**src/rtl/sudc_monitor_pkg.sv**
```systemverilog
// rtl/sudc_monitor_pkg.sv - shared state and delta-class types for the up/down counter monitor
package sudc_mon_pkg;

  typedef enum logic [1:0] {
    ST_INIT,
    ST_SYNC,
    ST_UP,
    ST_DOWN
  } mon_state_t;

  typedef enum logic [1:0] {
    DC_ZERO,
    DC_INC,
    DC_DEC,
    DC_BAD
  } delta_cls_t;

endpackage

```
**src/rtl/sudc_monitor_if.sv**
```systemverilog
// rtl/sudc_monitor_if.sv - count sample stream in, direction/error/position status out
interface sudc_monitor_if #(
  parameter int WIDTH = 4,
  parameter int POS_W = 16,
  parameter int ERR_W = 8
);
  logic             sample_en;
  logic [WIDTH-1:0] q_in;
  logic             dir;
  logic             dir_valid;
  logic             dir_chg;
  logic             step_err;
  logic [ERR_W-1:0] err_cnt;
  logic             stall;
  logic [POS_W-1:0] pos;

  // Counter side: presents samples, observes status
  modport master (
    output sample_en, q_in,
    input  dir, dir_valid, dir_chg, step_err, err_cnt, stall, pos
  );

  // Monitor side: consumes samples, drives status
  modport slave (
    input  sample_en, q_in,
    output dir, dir_valid, dir_chg, step_err, err_cnt, stall, pos
  );
endinterface

```
**src/rtl/sudc_monitor_delta_cls.sv**
```systemverilog
// rtl/sudc_monitor_delta_cls.sv - combinational modulo-2^WIDTH delta and step classifier
import sudc_mon_pkg::*;

module sudc_delta_cls #(
  parameter int WIDTH = 4
) (
  input  logic [WIDTH-1:0] q_in,
  input  logic [WIDTH-1:0] prev,
  output delta_cls_t       cls
);
  logic [WIDTH-1:0] delta;

  // Subtraction wraps naturally, so 15->0 is +1 and 0->15 is all ones
  always_comb begin
    delta = q_in - prev;
    if (delta == '0)
      cls = DC_ZERO;
    else if (delta == WIDTH'(1))
      cls = DC_INC;
    else if (delta == {WIDTH{1'b1}})
      cls = DC_DEC;
    else
      cls = DC_BAD;
  end
endmodule

```
**src/rtl/sudc_monitor.sv**
```systemverilog
// rtl/sudc_monitor.sv - direction/reversal/error/stall checker for a counter bus; SUDC_MON_POS_EN builds the position accumulator
import sudc_mon_pkg::*;

module sudc_monitor #(
  parameter int WIDTH     = 4,
  parameter int STALL_MAX = 3,
  parameter int POS_W     = 16,
  parameter int ERR_W     = 8
) (
  input  logic         clk,
  input  logic         rst,
  sudc_monitor_if.slave bus
);
  localparam int SC_W = $clog2(STALL_MAX + 1);

  mon_state_t       state;
  delta_cls_t       cls;
  logic [WIDTH-1:0] prev;
  logic             dir_r;
  logic             dir_valid_r;
  logic             dir_chg_r;
  logic             step_err_r;
  logic [ERR_W-1:0] err_cnt_r;
  logic [SC_W-1:0]  stall_cnt;
  logic             classify;

  sudc_delta_cls #(.WIDTH(WIDTH)) u_cls (
    .q_in (bus.q_in),
    .prev (prev),
    .cls  (cls)
  );

  // The very first sample after reset only seeds prev; everything else is classified
  assign classify = bus.sample_en && (state != ST_INIT);

  // Direction FSM with registered direction, lock and pulse outputs
  always_ff @(posedge clk) begin
    if (!rst) begin
      state       <= ST_INIT;
      prev        <= '0;
      dir_r       <= 1'b0;
      dir_valid_r <= 1'b0;
      dir_chg_r   <= 1'b0;
      step_err_r  <= 1'b0;
    end else begin
      dir_chg_r  <= 1'b0;
      step_err_r <= 1'b0;
      if (bus.sample_en) begin
        prev <= bus.q_in;
        case (state)
          ST_INIT: state <= ST_SYNC;
          ST_SYNC: begin
            case (cls)
              DC_INC: begin
                state <= ST_UP;  dir_r <= 1'b1; dir_valid_r <= 1'b1;
              end
              DC_DEC: begin
                state <= ST_DOWN; dir_r <= 1'b0; dir_valid_r <= 1'b1;
              end
              DC_BAD:  step_err_r <= 1'b1;
              default: ;
            endcase
          end
          ST_UP: begin
            case (cls)
              DC_DEC: begin
                state <= ST_DOWN; dir_r <= 1'b0; dir_chg_r <= 1'b1;
              end
              DC_BAD: begin
                state <= ST_SYNC; dir_valid_r <= 1'b0; step_err_r <= 1'b1;
              end
              default: ;
            endcase
          end
          ST_DOWN: begin
            case (cls)
              DC_INC: begin
                state <= ST_UP; dir_r <= 1'b1; dir_chg_r <= 1'b1;
              end
              DC_BAD: begin
                state <= ST_SYNC; dir_valid_r <= 1'b0; step_err_r <= 1'b1;
              end
              default: ;
            endcase
          end
          default: state <= ST_INIT;
        endcase
      end
    end
  end

  // Consecutive zero-delta counter, saturating at STALL_MAX
  always_ff @(posedge clk) begin
    if (!rst)
      stall_cnt <= '0;
    else if (classify) begin
      if (cls == DC_ZERO) begin
        if (stall_cnt != SC_W'(STALL_MAX))
          stall_cnt <= stall_cnt + 1'b1;
      end else
        stall_cnt <= '0;
    end
  end

  // Saturating count of illegal steps, one per step_err pulse
  always_ff @(posedge clk) begin
    if (!rst)
      err_cnt_r <= '0;
    else if (classify && (cls == DC_BAD) && (err_cnt_r != {ERR_W{1'b1}}))
      err_cnt_r <= err_cnt_r + 1'b1;
  end

`ifdef SUDC_MON_POS_EN
  localparam logic [POS_W-1:0] POS_MAX = {1'b0, {(POS_W-1){1'b1}}};
  localparam logic [POS_W-1:0] POS_MIN = {1'b1, {(POS_W-1){1'b0}}};
  logic [POS_W-1:0] pos_r;

  // Signed net-step accumulator that clamps rather than wraps
  always_ff @(posedge clk) begin
    if (!rst)
      pos_r <= '0;
    else if (classify) begin
      if (cls == DC_INC && pos_r != POS_MAX)
        pos_r <= pos_r + 1'b1;
      else if (cls == DC_DEC && pos_r != POS_MIN)
        pos_r <= pos_r - 1'b1;
    end
  end

  assign bus.pos = pos_r;
`else
  assign bus.pos = '0;
`endif

  assign bus.dir       = dir_r;
  assign bus.dir_valid = dir_valid_r;
  assign bus.dir_chg   = dir_chg_r;
  assign bus.step_err  = step_err_r;
  assign bus.err_cnt   = err_cnt_r;
  assign bus.stall     = (stall_cnt == SC_W'(STALL_MAX));
endmodule
```
**src/flat_wrapper.sv**
```systemverilog
// flat-port wrapper written by rule: the top's interface ports become plain ports
module sudc_monitor_flat 
#(
  parameter int WIDTH     = 4,
  parameter int STALL_MAX = 3,
  parameter int POS_W     = 16,
  parameter int ERR_W     = 8
)
  (clk, rst, bus_sample_en, bus_q_in, bus_dir, bus_dir_valid, bus_dir_chg, bus_step_err, bus_err_cnt, bus_stall, bus_pos);
  sudc_monitor_if #(.WIDTH(WIDTH), .POS_W(POS_W), .ERR_W(ERR_W)) bus_i ();
  input  logic clk;
  input  logic rst;
  input wire logic [$bits(bus_i.sample_en)-1:0] bus_sample_en;
  input wire logic [$bits(bus_i.q_in)-1:0] bus_q_in;
  output wire logic [$bits(bus_i.dir)-1:0] bus_dir;
  output wire logic [$bits(bus_i.dir_valid)-1:0] bus_dir_valid;
  output wire logic [$bits(bus_i.dir_chg)-1:0] bus_dir_chg;
  output wire logic [$bits(bus_i.step_err)-1:0] bus_step_err;
  output wire logic [$bits(bus_i.err_cnt)-1:0] bus_err_cnt;
  output wire logic [$bits(bus_i.stall)-1:0] bus_stall;
  output wire logic [$bits(bus_i.pos)-1:0] bus_pos;
  assign bus_i.sample_en = bus_sample_en;
  assign bus_i.q_in = bus_q_in;
  assign bus_dir = bus_i.dir;
  assign bus_dir_valid = bus_i.dir_valid;
  assign bus_dir_chg = bus_i.dir_chg;
  assign bus_step_err = bus_i.step_err;
  assign bus_err_cnt = bus_i.err_cnt;
  assign bus_stall = bus_i.stall;
  assign bus_pos = bus_i.pos;
  sudc_monitor #(.WIDTH(WIDTH), .STALL_MAX(STALL_MAX), .POS_W(POS_W), .ERR_W(ERR_W)) u_core (.clk(clk), .rst(rst), .bus(bus_i));
endmodule
```
**config.mk**
```make
export PLATFORM = ihp-sg13g2
export DESIGN_NAME = sudc_monitor_flat
export DESIGN_NICKNAME = d
export VERILOG_FILES = /design/src/rtl/sudc_monitor_pkg.sv /design/src/rtl/sudc_monitor_if.sv /design/src/rtl/sudc_monitor_delta_cls.sv /design/src/rtl/sudc_monitor.sv /design/src/flat_wrapper.sv
export SDC_FILE = /design/constraint.sdc
export NUM_CORES = 1
export LEC_CHECK = 0
export ABC_AREA = 0
export BUFFER_PORTS_ARGS = -buffer_cell sg13g2_buf_2
export CAP_MARGIN = 30
export CORE_MARGIN = 20
export CORE_UTILIZATION = 49
export CTS_CLUSTER_DIAMETER = 30
export DETAILED_ROUTE_END_ITERATION = 16
export GPL_ROUTABILITY_DRIVEN = 0
export PLACE_DENSITY = 0.83
export SKIP_LAST_GASP = 1
export SYNTH_ARGS = -nofsm -noshare
export SYNTH_HDL_FRONTEND = slang
export SYNTH_SLANG_ARGS = --single-unit
```
**constraint.sdc**
```tcl
create_clock -name clk -period 1.2 [get_ports clk]
set_input_delay 0.06 -clock clk [delete_from_list [all_inputs] [get_ports clk]]
set_output_delay 0.06 -clock clk [all_outputs]
set_load 0.03 [all_outputs]
```
### After elaboration in Yosys (flattened, before gate mapping)

Cells that the tools add are included.
Widths: inputs -> output; s select.

| cells by class | value |
|---|---|
| mux-type cells | 20 |
| equality and inequality tests | 19 |
| reduce and logical (&&, ||, !) cells | 18 |
| $add $sub $neg | 3 |

Operators with widths:

| operator | count |
|---|---|
| $pmux 2 s2 | 3 |
| $eq 2x2->1 const B | 5 |
| $ne 2x2->1 const B | 5 |
| $add 8x1->8 const B | 1 |
| $mux 1 | 8 |
| $mux 2 | 4 |
| $ne 8x8->1 const B | 1 |
| $pmux 2 s4 | 1 |
| $reduce_and 4->1 | 2 |
| $ne 3x2->1 const B | 2 |
| $pmux 1 s2 | 3 |
| $reduce_and 5->1 | 1 |
| $eq 2x1->1 const B | 2 |
| $eq 4x1->1 const B | 1 |
| $eq 4x4->1 const B | 1 |
| $logic_not 2->1 | 2 |
| $logic_not 4->1 | 1 |
| $reduce_and 2->1 | 2 |
| $reduce_bool 2->1 | 2 |
| $reduce_or 2->1 | 2 |
| $sub 4x4->4 | 1 |
| $logic_and 1x1->1 | 3 |
| $ne 3x1->1 const B | 1 |
| $pmux 1 s3 | 1 |
| 5 further kinds | 5 |

| word-level totals | value |
|---|---|
| flip-flop bits (word level) | 20 |
| bits of input ports | 7 |

### Logic depth before layout (Yosys ltp)

Gate-level depths: netlist of run 1.

| logic depth | value |
|---|---|
| depth after elaboration | 9 |
| mapped depth | 7 |
| depth with buffers taken out | 6 |

### Hierarchy

A second synthesis of run 1 with hierarchy kept.

| unflattened totals | value |
|---|---|
| cell total of the unflattened synthesis | 168 |
| area total of the unflattened synthesis | 2313.2 um^2 |

By module, submodules not included:

| module | times used | cells an instance | area each (um^2) |
|---|---|---|---|
| sudc_monitor | 1 | 130 | 1948.7 |
| sudc_delta_cls | 1 | 38 | 364.6 |

### Worst setup path after synthesis of run 1

No wires, ideal clock.

| timing path | value |
|---|---|
| path type | register to register |
| start | reg u_core.prev[0] |
| end | reg u_core.err_cnt_r[1], in the netlist u_core.bus.err_cnt[1] |
| buffers on the path | 1 |
| data arrival time | 1123 ps |
| stages on the path, launching flop included | 8 |
| setup slack | -45 ps |
| clock period less this slack | 1245 ps |
| cell sequence | dfrbpq_1 > nor2b_2 > o21ai_1 > xnor2_1 > or4_1 > buf_4 > and4_1 > mux2_1 |

| between the ends | value |
|---|---|
| word-level cells in the longest chain between the ends | 8 |
| elaborated cells between the ends (all ways) | 10 |

Ends and longest elaborated chain:

| item | line | RTL |
|---|---|---|
| start: declaration | sudc_monitor.sv:18 | `logic [WIDTH-1:0] prev;` |
| start signal: assignment | sudc_monitor.sv:49 | `prev <= bus.q_in;` |
| $sub 4x4->4 (*) | sudc_monitor_delta_cls.sv:15 | `delta = q_in - prev;` |
| $eq 4x4->1 | sudc_monitor_delta_cls.sv:20 | `else if (delta == {WIDTH{1'b1}})` |
| $mux 1 | sudc_monitor_delta_cls.sv:20 |  |
| $mux 2 | sudc_monitor_delta_cls.sv:18 | `else if (delta == WIDTH'(1))` |
| $mux 2 (*) | sudc_monitor_delta_cls.sv:16 | `if (delta == '0)` |
| $eq 2x2->1 (*) | sudc_monitor.sv:109 | `else if (classify && (cls == DC_BAD) && (err_cnt_r != {ERR_W{1'b1}}))` |
| $logic_and 1x1->1 (*) (2 in a row) | sudc_monitor.sv:109 |  |
| end signal: assignment | sudc_monitor.sv:110 | `err_cnt_r <= err_cnt_r + 1'b1;` |
| end: declaration | sudc_monitor.sv:23 | `logic [ERR_W-1:0] err_cnt_r;` |

Mark *: on every way between the ends. The rest lies on a longest branch, timed or not.
A chain may end at the register's enable or synchronous reset.

### Worst setup path after layout of run 1

| timing path | value |
|---|---|
| start | reg u_core.prev[2] |
| end | reg u_core.err_cnt_r[5], in the netlist u_core.bus.err_cnt[5] |

The elaborated chain is that of the path after synthesis.

==> results of run 1 <==
-- final cells by class --
cell class	count	area share
clock buffers	8	0.02876
inverters	9	0.01549
multi-input cells	118	0.3982
flip-flops and latches	20	0.3003
tie cells	36	0.07965
repair buffers	74	0.1775
-- metal layers --
metal,track usage,routed length [um],vias to the layer above
Metal5,0,0,-
Metal4,0.001186,209,0
Metal3,0.08475,2001,43
Metal2,0.1676,2932,593
Metal1,-,-,744
-- worst paths after layout --
| path | to | slack [ns] |
|---|---|---|
| setup reg to reg | u_core.bus.err_cnt[5] | -0.15 |
| hold reg to reg | u_core.bus.dir | 0.30 |
| hold / removal | u_core.prev[0] | 0.06 |
| setup / recovery | u_core.bus.err_cnt[5] | -0.15 |
-- tightest hold or removal path, cell delays in order --
cell and delay, ns:
buf_2 0.08, nand2_1 0.04, a21oi_1 0.05
-- report_power, final --
part	internal, uW	switching [uW]	total [uW]
Clock	181	162	344
Combinational	103	171	274
Sequential	927	7.89	935
-- cell usage in the layout (no fill, tap or decap) --
cell,n
nand2b_1,5
and4_1,3
or4_1,2
nor2b_1,3
buf_4,5
mux2_1,6
a22oi_1,1
a21oi_2,4
nand2b_2,1
xor2_1,3
xnor2_1,4
a221oi_1,4
and2_1,7
and3_2,1
a21oi_1,12
nor2_1,13
dfrbpq_1,17
tielo,16
nand2_1,12
nor2b_2,2
buf_1,52
and3_1,3
nor2_2,1
nor4_2,5
nor3_2,2
tiehi,20
inv_2,1
buf_2,25
nor3_1,3
dfrbpq_2,3
a21o_1,1
nor4_1,1
nand4_1,2
inv_1,8
nand3_1,7
o21ai_1,10
-- state kept, by name, summed over array words and instances (netlist names) --
signal,flops
u_core.stall_cnt,2
u_core.bus.dir_chg,1
u_core.prev,4
u_core.bus.err_cnt,8
u_core.bus.dir,1
u_core.bus.dir_valid,1
u_core.state,2
u_core.bus.step_err,1
-- cells by family (layout without fill, tap and decap cells) --
kind of cell | Yosys count | after routing | share of synthesized area
other cells | 2 | 36 | 0.005900
compound gates | 32 | 32 | 0.1313
buf+inv | 29 | 91 | 0.08923
flops | 20 | 20 | 0.3982
simple gates | 73 | 73 | 0.2898
mux | 6 | 6 | 0.04425
xor+xnor | 7 | 7 | 0.04130
-- per-stage QoR --
| step | power (uW) | util | cell area (um2) |
|---|---|---|---|
| 2_1_floorplan | 1126 | - | 2722 |
| 3_3_place_gp | 1181 | 0.6255 | 3003 |
| 3_5_place_dp | 1187 | 0.6255 | 3003 |
| 4_1_cts | 1556 | 0.6807 | 3268 |
| 5_1_grt | 1619 | 0.6833 | 3280 |
| 6_report | 1553 | 0.6833 | 3280 |
-- timing repair --
item                                    in CTS  in global routing
pin swaps                                   21                  6
hold endpoints to repair                     0                  0
resized for setup                           11                  1
endpoints found under the setup margin      15                 16
setup buffers                               15                  2
==> impl_metrics.ini, run 1 <==
[clock_tree]
clk_pin_slew_ns = 0.04
clk_latency_ns = 0.19
htree_num_levels = 2
cts-root-buf = buf_4
cts_sinks = 20
clockBufferDepth = 2
cts_made_buffers = 5
cts_hold_buf = 0
cts_tree = built

[critical_path]
critPathCaptureType = register
crit_buf_inv = 1
start_kind = register
crit_chain = nand2b_2 -> a21oi_1 -> nand4_1 -> buf_1 -> and3_2 -> nor4_2 -> mux2_1
critical_path_depth = 7
crit_required_ns = 1.28
worstSetupPathType = register to register
cpPeakStageDelay_ns = 0.20
worstSetupStartpoint = u_core.prev[2]
rr_startpoint = u_core.prev[2]
cp_slowest_cell = dfrbpq_2
cp.arrival_ns = 1.43
path_delay_family = simple AND/OR/NAND/NOR gates
crit_fanout = 5
worstRegToRegCells = 7

[floorplan]
dieArea_mm2 = 0.01229
rows = 18
ioPinCount = 36
initial_core_util = 0.5125
core-area_mm2 = 0.004801
tap_cells = 0
die_h_um = 110.9
die_x_um = 110.9

[global_routing]
antenna_found_initial = 0
grt.total_usage = 0.06052
grt_pass1_wl_um = 8157
grt_max_degree = 9
grt_overflow = 0
grt_pass1_vias = 1333

[power_and_ir_drop]
power-per-cell-area_mw_per_mm2 = 473.4
vdd_drop_max_mv = 3.306
cellLeakagePower_uw = 0.1047

[hold_path]
hold_depth = 3
min-delay-start = bus_q_in[0]
hp-class = input port to register

[synth]
ys_seq_elements = 20
syn_area_mm2 = 0.002460
synth.most_common_cell = dfrbpq_1
seq_area_frac_synth = 0.3982
ys_top_cells_by_area = dfrbpq_1 40%, a21oi_1 5.5%, buf_1 5.3%, mux2_1 4.4%, nor2_1 4.1%
synth_top_area_cell = dfrbpq_1
ys_top_cells_by_count = 20 x dfrbpq_1, 18 x buf_1, 15 x a21oi_1
syn-instance-count = 169
ys_types = 34
synth_ff_type = dfrbpq_1
ys.warnings.count = 1
syn_area_per_cell_um2 = 14.56
synth_top_area_share = 0.3982

[layout]
seq_area_um2 = 985.2
syn2layout_area_growth_pct = 33.33
drive_gt1_frac = 0.1887
fillCellCount = 272
multi_input_area_mm2 = 0.001306
post_layout_nonfiller_instances = 265
layout.nets = 271
diodes = 0

[placement]
place_ws_ns = -0.1040
port-buffer-count = 19
dp_hpwl_um = 3740
place_inst = 241

[sta]
min_period_ns = 1.349
tightest_slew_ns = 0.2256
fmax_mhz = 741.4
layout_setup_ws_ns = -0.1489
relSlewSlack = 0.9100
drv_slew = 0
rsz0062_at_grt = true
setup_viol = 15
fin_tns_setup_ns = -1.473
hold_slack_ns = 0.06079
fin_crit_sh = 1.124
drv_fanout = 0
hold_violations = 0
clock-skew-final_ns = 0.003250

[route]
drc = 0
wl_um = 5143
drtPass1Iterations = 4
vias = 1380
postRouteAntennaNets = 0
via_per_inst = 5.208
drt_iter0_drc = 93
post_drt_wl_per_cell_um = 19.41

[flow_run]
drv_cap = 0

[status]
status = complete, but fails checks
violations = negative setup slack
No activity file was read; power rests on OpenSTA's default activity.
==> run 2, diff against run 1 <==
- SETUP_SLACK_MARGIN: not set -> 0.2
==> run 2 against run 1 <==
  * The run still ends with negative setup slack unresolved
  * Sequential power hardly changed
  * Clock skew is 0.0010 ns lower
  * Die area is the same
  * Critical path type unchanged
  * Critical endpoint is now u_core.bus.err_cnt[6]
  * Largest power group unchanged
==> impl_metrics.ini, run 2 (synthesis gave the netlist of run 1 again) <==
[layout]
final_cell_mix = 46 x buf_1, 32 x buf_2, 20 x tiehi
layout_commonest_cell = buf_1
layout.nets = 272
post_layout_nonfiller_instances = 266
diodes = 0
multi_input_area_mm2 = 0.001328
fillCellCount = 260
largest_register_ffs = 8
drive_gt1_frac = 0.2293
syn2layout_area_growth_pct = 35.03
seq_area_um2 = 985.2

[sta]
clock-skew-final_ns = 0.002233
setup_viol = 16
rsz0062_at_grt = true
relSlewSlack = 0.9190
hold_violations = 0
drv_slew = 0
tightest_slew_ns = 0.2031
min_period_ns = 1.342
fmax_mhz = 745.1
fin_crit_sh = 1.118
layout_setup_ws_ns = -0.1422
drv_fanout = 0
hold_slack_ns = 0.07028

[placement]
place_inst = 240
place_ws_ns = -0.08780
dp_hpwl_um = 3666
port-buffer-count = 19

[route]
drc = 0
post_drt_wl_per_cell_um = 19.13
wl_um = 5088
drt_iter0_drc = 98
vias = 1383
postRouteAntennaNets = 0
drtPass1Iterations = 4
via_per_inst = 5.199

[floorplan]
initial_core_util = 0.5125
core-area_mm2 = 0.004801
dieArea_mm2 = 0.01229
die_h_um = 110.9
die_x_um = 110.9
ioPinCount = 36
rows = 18
tap_cells = 0

[critical_path]
regToRegSetupSlack_ns = -0.14
worstSetupPathType = register to register
critPathCaptureType = register
start_kind = register
worstRegToRegCells = 9
crit_fanout = 5
r2r-end = u_core.bus.err_cnt[6]
worstSetupStartpoint = u_core.prev[0]
rr_startpoint = u_core.prev[0]
crit_end = u_core.bus.err_cnt[6]
cp.arrival_ns = 1.41
crit_required_ns = 1.27

[global_routing]
grt_overflow = 0
grt.total_usage = 0.05790
grt_pass1_wl_um = 8006
grt_pass1_vias = 1341
antenna_found_initial = 0
grt_max_degree = 9

[clock_tree]
cts_made_buffers = 5
htree_num_levels = 2
cts_hold_buf = 0
clk_latency_ns = 0.19
cts-root-buf = buf_4
clk_pin_slew_ns = 0.04
cts_tree = built
cts_sinks = 20
clockBufferDepth = 2

[flow_run]
drv_cap = 0

[power_and_ir_drop]
power-per-cell-area_mw_per_mm2 = 467.8
cellLeakagePower_uw = 0.1046
vdd_drop_max_mv = 6.332

[status]
violations = negative setup slack
status = complete, but fails checks

[hold_path]
hp-class = input port to register
run 2: timing repair:
action | CTS | global route
gates resized for setup | 10 | 10
setup buffers | 13 | 5
cloned | 0 | 0
pin swaps | 18 | 17
endpoints found under the setup margin | 16 | 16
run 2: worst min-delay path by stage:
stage	start	endpoint	slack, ns	cells past startpoint
6_report	bus_q_in[0]	u_core.prev[0]	0.07	3
5_1_grt	bus_q_in[0]	u_core.prev[0]	0.07	3
4_1_cts	bus_q_in[0]	u_core.prev[0]	0.06	3
3_5_place_dp	bus_q_in[0]	u_core.prev[0]	0.26	3
3_3_place_gp	bus_q_in[0]	u_core.prev[0]	0.25	3
2_1_floorplan	bus_q_in[0]	u_core.prev[0]	0.17	2
run 2: area by class of cell:
class | instances | area share
Multi-Input combinational cell | 118 | 0.3998
Sequential cell | 20 | 0.2966
Timing Repair Buffer | 75 | 0.1813
Tie cell | 36 | 0.07865
Clock buffer | 8 | 0.02840
Inverter | 9 | 0.01529
run 2: layer usage:
layer   up-vias  wire (um)  GRT usage
Metal1      747          -          -
Metal2      603       2910     0.1569
Metal3       33       2050    0.08446
Metal4        0        127          0
Metal5        -          0          0
run 2: report_power, final:
part | internal [uW] | switching, uW
Clock | 181 | 155
Combinational | 110 | 173
Sequential | 928 | 7.98
Total | 1220 | 335
run 2: worst max-delay path, cell delays in order, from the launching register on:
cell      delay (ns)
dfrbpq_2        0.19
nor2b_2         0.14
buf_1           0.10
buf_1           0.08
xnor2_1         0.11
buf_2           0.11
nor4_2          0.04
buf_2           0.11
nor4_2          0.16
mux2_1          0.19
run 2: stage by stage:
step	utilization	TNS (ns)	instance area [um2]	total power, uW
final	0.6920	-1.694	3322	1554
after global routing	0.6920	-3.090	3322	1620
after CTS	0.6776	-0.6888	3253	1538
after detailed placement	0.6247	-0.8812	2999	1186
after global placement	0.6247	-0.4344	2999	1181
after floorplan	-	-0.06483	2722	1126
==> run 3, diff against run 2 <==
- RECOVER_POWER: not set -> 25
==> run 3 against run 2 <==
  * The run still ends with negative setup slack unresolved
  * Maximum frequency is essentially flat
  * Clock skew hardly changed
  * First-iteration DRC count is 3.1% lower
  * Clock power is essentially flat
  * Final cell count unchanged
  * Sequential power hardly changed
  * Critical path depth unchanged
  * Register-to-register slack about the same
  * Global-route usage unchanged
==> impl_metrics.ini, run 3 (synthesis gave the netlist of run 1 again) <==
[status]
status = complete, but fails checks
violations = negative setup slack

[route]
via_per_inst = 5.199
vias = 1383
drtPass1Iterations = 4
post_drt_wl_per_cell_um = 19.16
postRouteAntennaNets = 0
drc = 0
wl_um = 5096
drt_iter0_drc = 95

[layout]
layout.nets = 272
fillCellCount = 261
diodes = 0
drive_gt1_frac = 0.2180
final_cell_mix = 49 x buf_1, 29 x buf_2, 20 x tiehi
seq_area_um2 = 985.2
fin_util = 0.6909
post_layout_nonfiller_instances = 266
multi_input_area_mm2 = 0.001328
layout_commonest_cell = buf_1
final_area_mm2 = 0.003317
largest_register_ffs = 8
syn2layout_area_growth_pct = 34.81

[clock_tree]
clk_latency_ns = 0.19
clk_pin_slew_ns = 0.04
cts_made_buffers = 5
htree_num_levels = 2
cts_tree = built
cts_hold_buf = 0
clockBufferDepth = 2
cts_sinks = 20
cts-root-buf = buf_4

[critical_path]
regToRegSetupSlack_ns = -0.14
critPathCaptureType = register
critical_path_depth = 9
worstSetupPathType = register to register
crit_end = u_core.bus.err_cnt[6]
worstRegToRegCells = 9
start_kind = register
crit_chain = nor2b_2 -> buf_1 -> buf_1 -> xnor2_1 -> buf_2 -> nor4_2 -> buf_2 -> nor4_2 -> mux2_1
worstSetupStartpoint = u_core.prev[0]
r2r-end = u_core.bus.err_cnt[6]
cp_slowest_cell = dfrbpq_2
path_delay_family = buffers and inverters
crit_required_ns = 1.27
crit_fanout = 5
rr_startpoint = u_core.prev[0]
crit_buf_inv = 4
cp.arrival_ns = 1.41
cpPeakStageDelay_ns = 0.19

[power_and_ir_drop]
seq_power_share = 0.602
power_frac_clock = 0.216
switchingPower_uw = 335.7
p_comb_frac = 0.181
intPower_uw = 1218
switching_share = 0.2160
cellLeakagePower_uw = 0.1048
power-per-cell-area_mw_per_mm2 = 468.4
vdd_drop_max_mv = 6.334

[sta]
clock-skew-final_ns = 0.002045
fin_crit_sh = 1.118
drv_slew = 0
drv_fanout = 0
min_period_ns = 1.342
relSlewSlack = 0.9190
rsz0062_at_grt = true
layout_setup_ws_ns = -0.1422
tightest_slew_ns = 0.2031
setup_viol = 16
fin_tns_setup_ns = -1.695
fmax_mhz = 745.1
hold_violations = 0

[placement]
dp_hpwl_um = 3666
place_inst = 240
port-buffer-count = 19
placed_cell_area_mm2 = 0.002999
place_ws_ns = -0.08780

[floorplan]
die_x_um = 110.9
initial_core_util = 0.5125
die_h_um = 110.9
core-area_mm2 = 0.004801
dieArea_mm2 = 0.01229
ioPinCount = 36
tap_cells = 0
rows = 18

[global_routing]
grt_pass1_vias = 1341
grt.total_usage = 0.05790
grt_max_degree = 9
grt_pass1_wl_um = 8006
antenna_found_initial = 0
grt_overflow = 0

[hold_path]
hp-class = input port to register
hold_depth = 3

[flow_run]
drv_cap = 0
-- run 3: cell count changes in the layout (fill, tap and decap cells not counted) --
cell / change
buf_1: +3
buf_2: -3
-- run 3: power groups by stage --
| stage | clock network [uW] | logic (uW) | registers [uW] |
|---|---|---|---|
| 6_report | 336 | 282 | 936 |
| 5_1_grt | 374 | 309 | 936 |
| 4_1_cts | 343 | 260 | 935 |
| 3_5_place_dp | 0 | 238 | 948 |
| 3_3_place_gp | 0 | 235 | 947 |
| 2_1_floorplan | 0 | 168 | 958 |
-- run 3: worst min path at each step --
stage	startpoint	endpoint	slack (ns)
after floorplan	bus_q_in[0]	u_core.prev[0]	0.17
after global placement	bus_q_in[0]	u_core.prev[0]	0.25
after detailed placement	bus_q_in[0]	u_core.prev[0]	0.26
after CTS	bus_q_in[0]	u_core.prev[0]	0.06
after global routing	bus_q_in[0]	u_core.prev[0]	0.07
final	bus_q_in[0]	u_core.prev[0]	0.07
-- run 3: what timing repair did --
action	in CTS	in global routing
endpoints found under the setup margin	16	16
endpoints found under the hold margin	0	0
pin swaps	18	17
resized for setup	10	10
setup buffers	13	5
-- run 3: final cells by class --
class                   count  area share
clock buffers               8     0.02845
tie cells                  36     0.07877
flip-flops and latches     20      0.2970
inverters                   9     0.01532
repair buffers             75      0.1800
multi-input cells         118      0.4004
-- run 3: per-layer routing --
layer / vias to the layer above / global-route usage / routed length [um]
Metal1: 747 / - / -
Metal5: - / 0 / 0
Metal4: 0 / 0 / 120
Metal2: 605 / 0.1569 / 2923
Metal3: 31 / 0.08446 / 2052
-- run 3: worst register-to-register path, stage delays in order (launching register included) --
cell and delay (ns):
dfrbpq_2 0.19, nor2b_2 0.14, buf_1 0.10, buf_1 0.08
xnor2_1 0.11, buf_2 0.11, nor4_2 0.04, buf_2 0.11
nor4_2 0.16, mux2_1 0.19
-- run 3: per-stage QoR --
step | hold WS [ns] | total power [uW]
6_report | 0.07027 | 1554
5_1_grt | 0.07125 | 1619
4_1_cts | 0.06049 | 1538
3_3_place_gp | 0.2549 | 1181
2_1_floorplan | 0.1658 | 1126
3_5_place_dp | 0.2612 | 1186
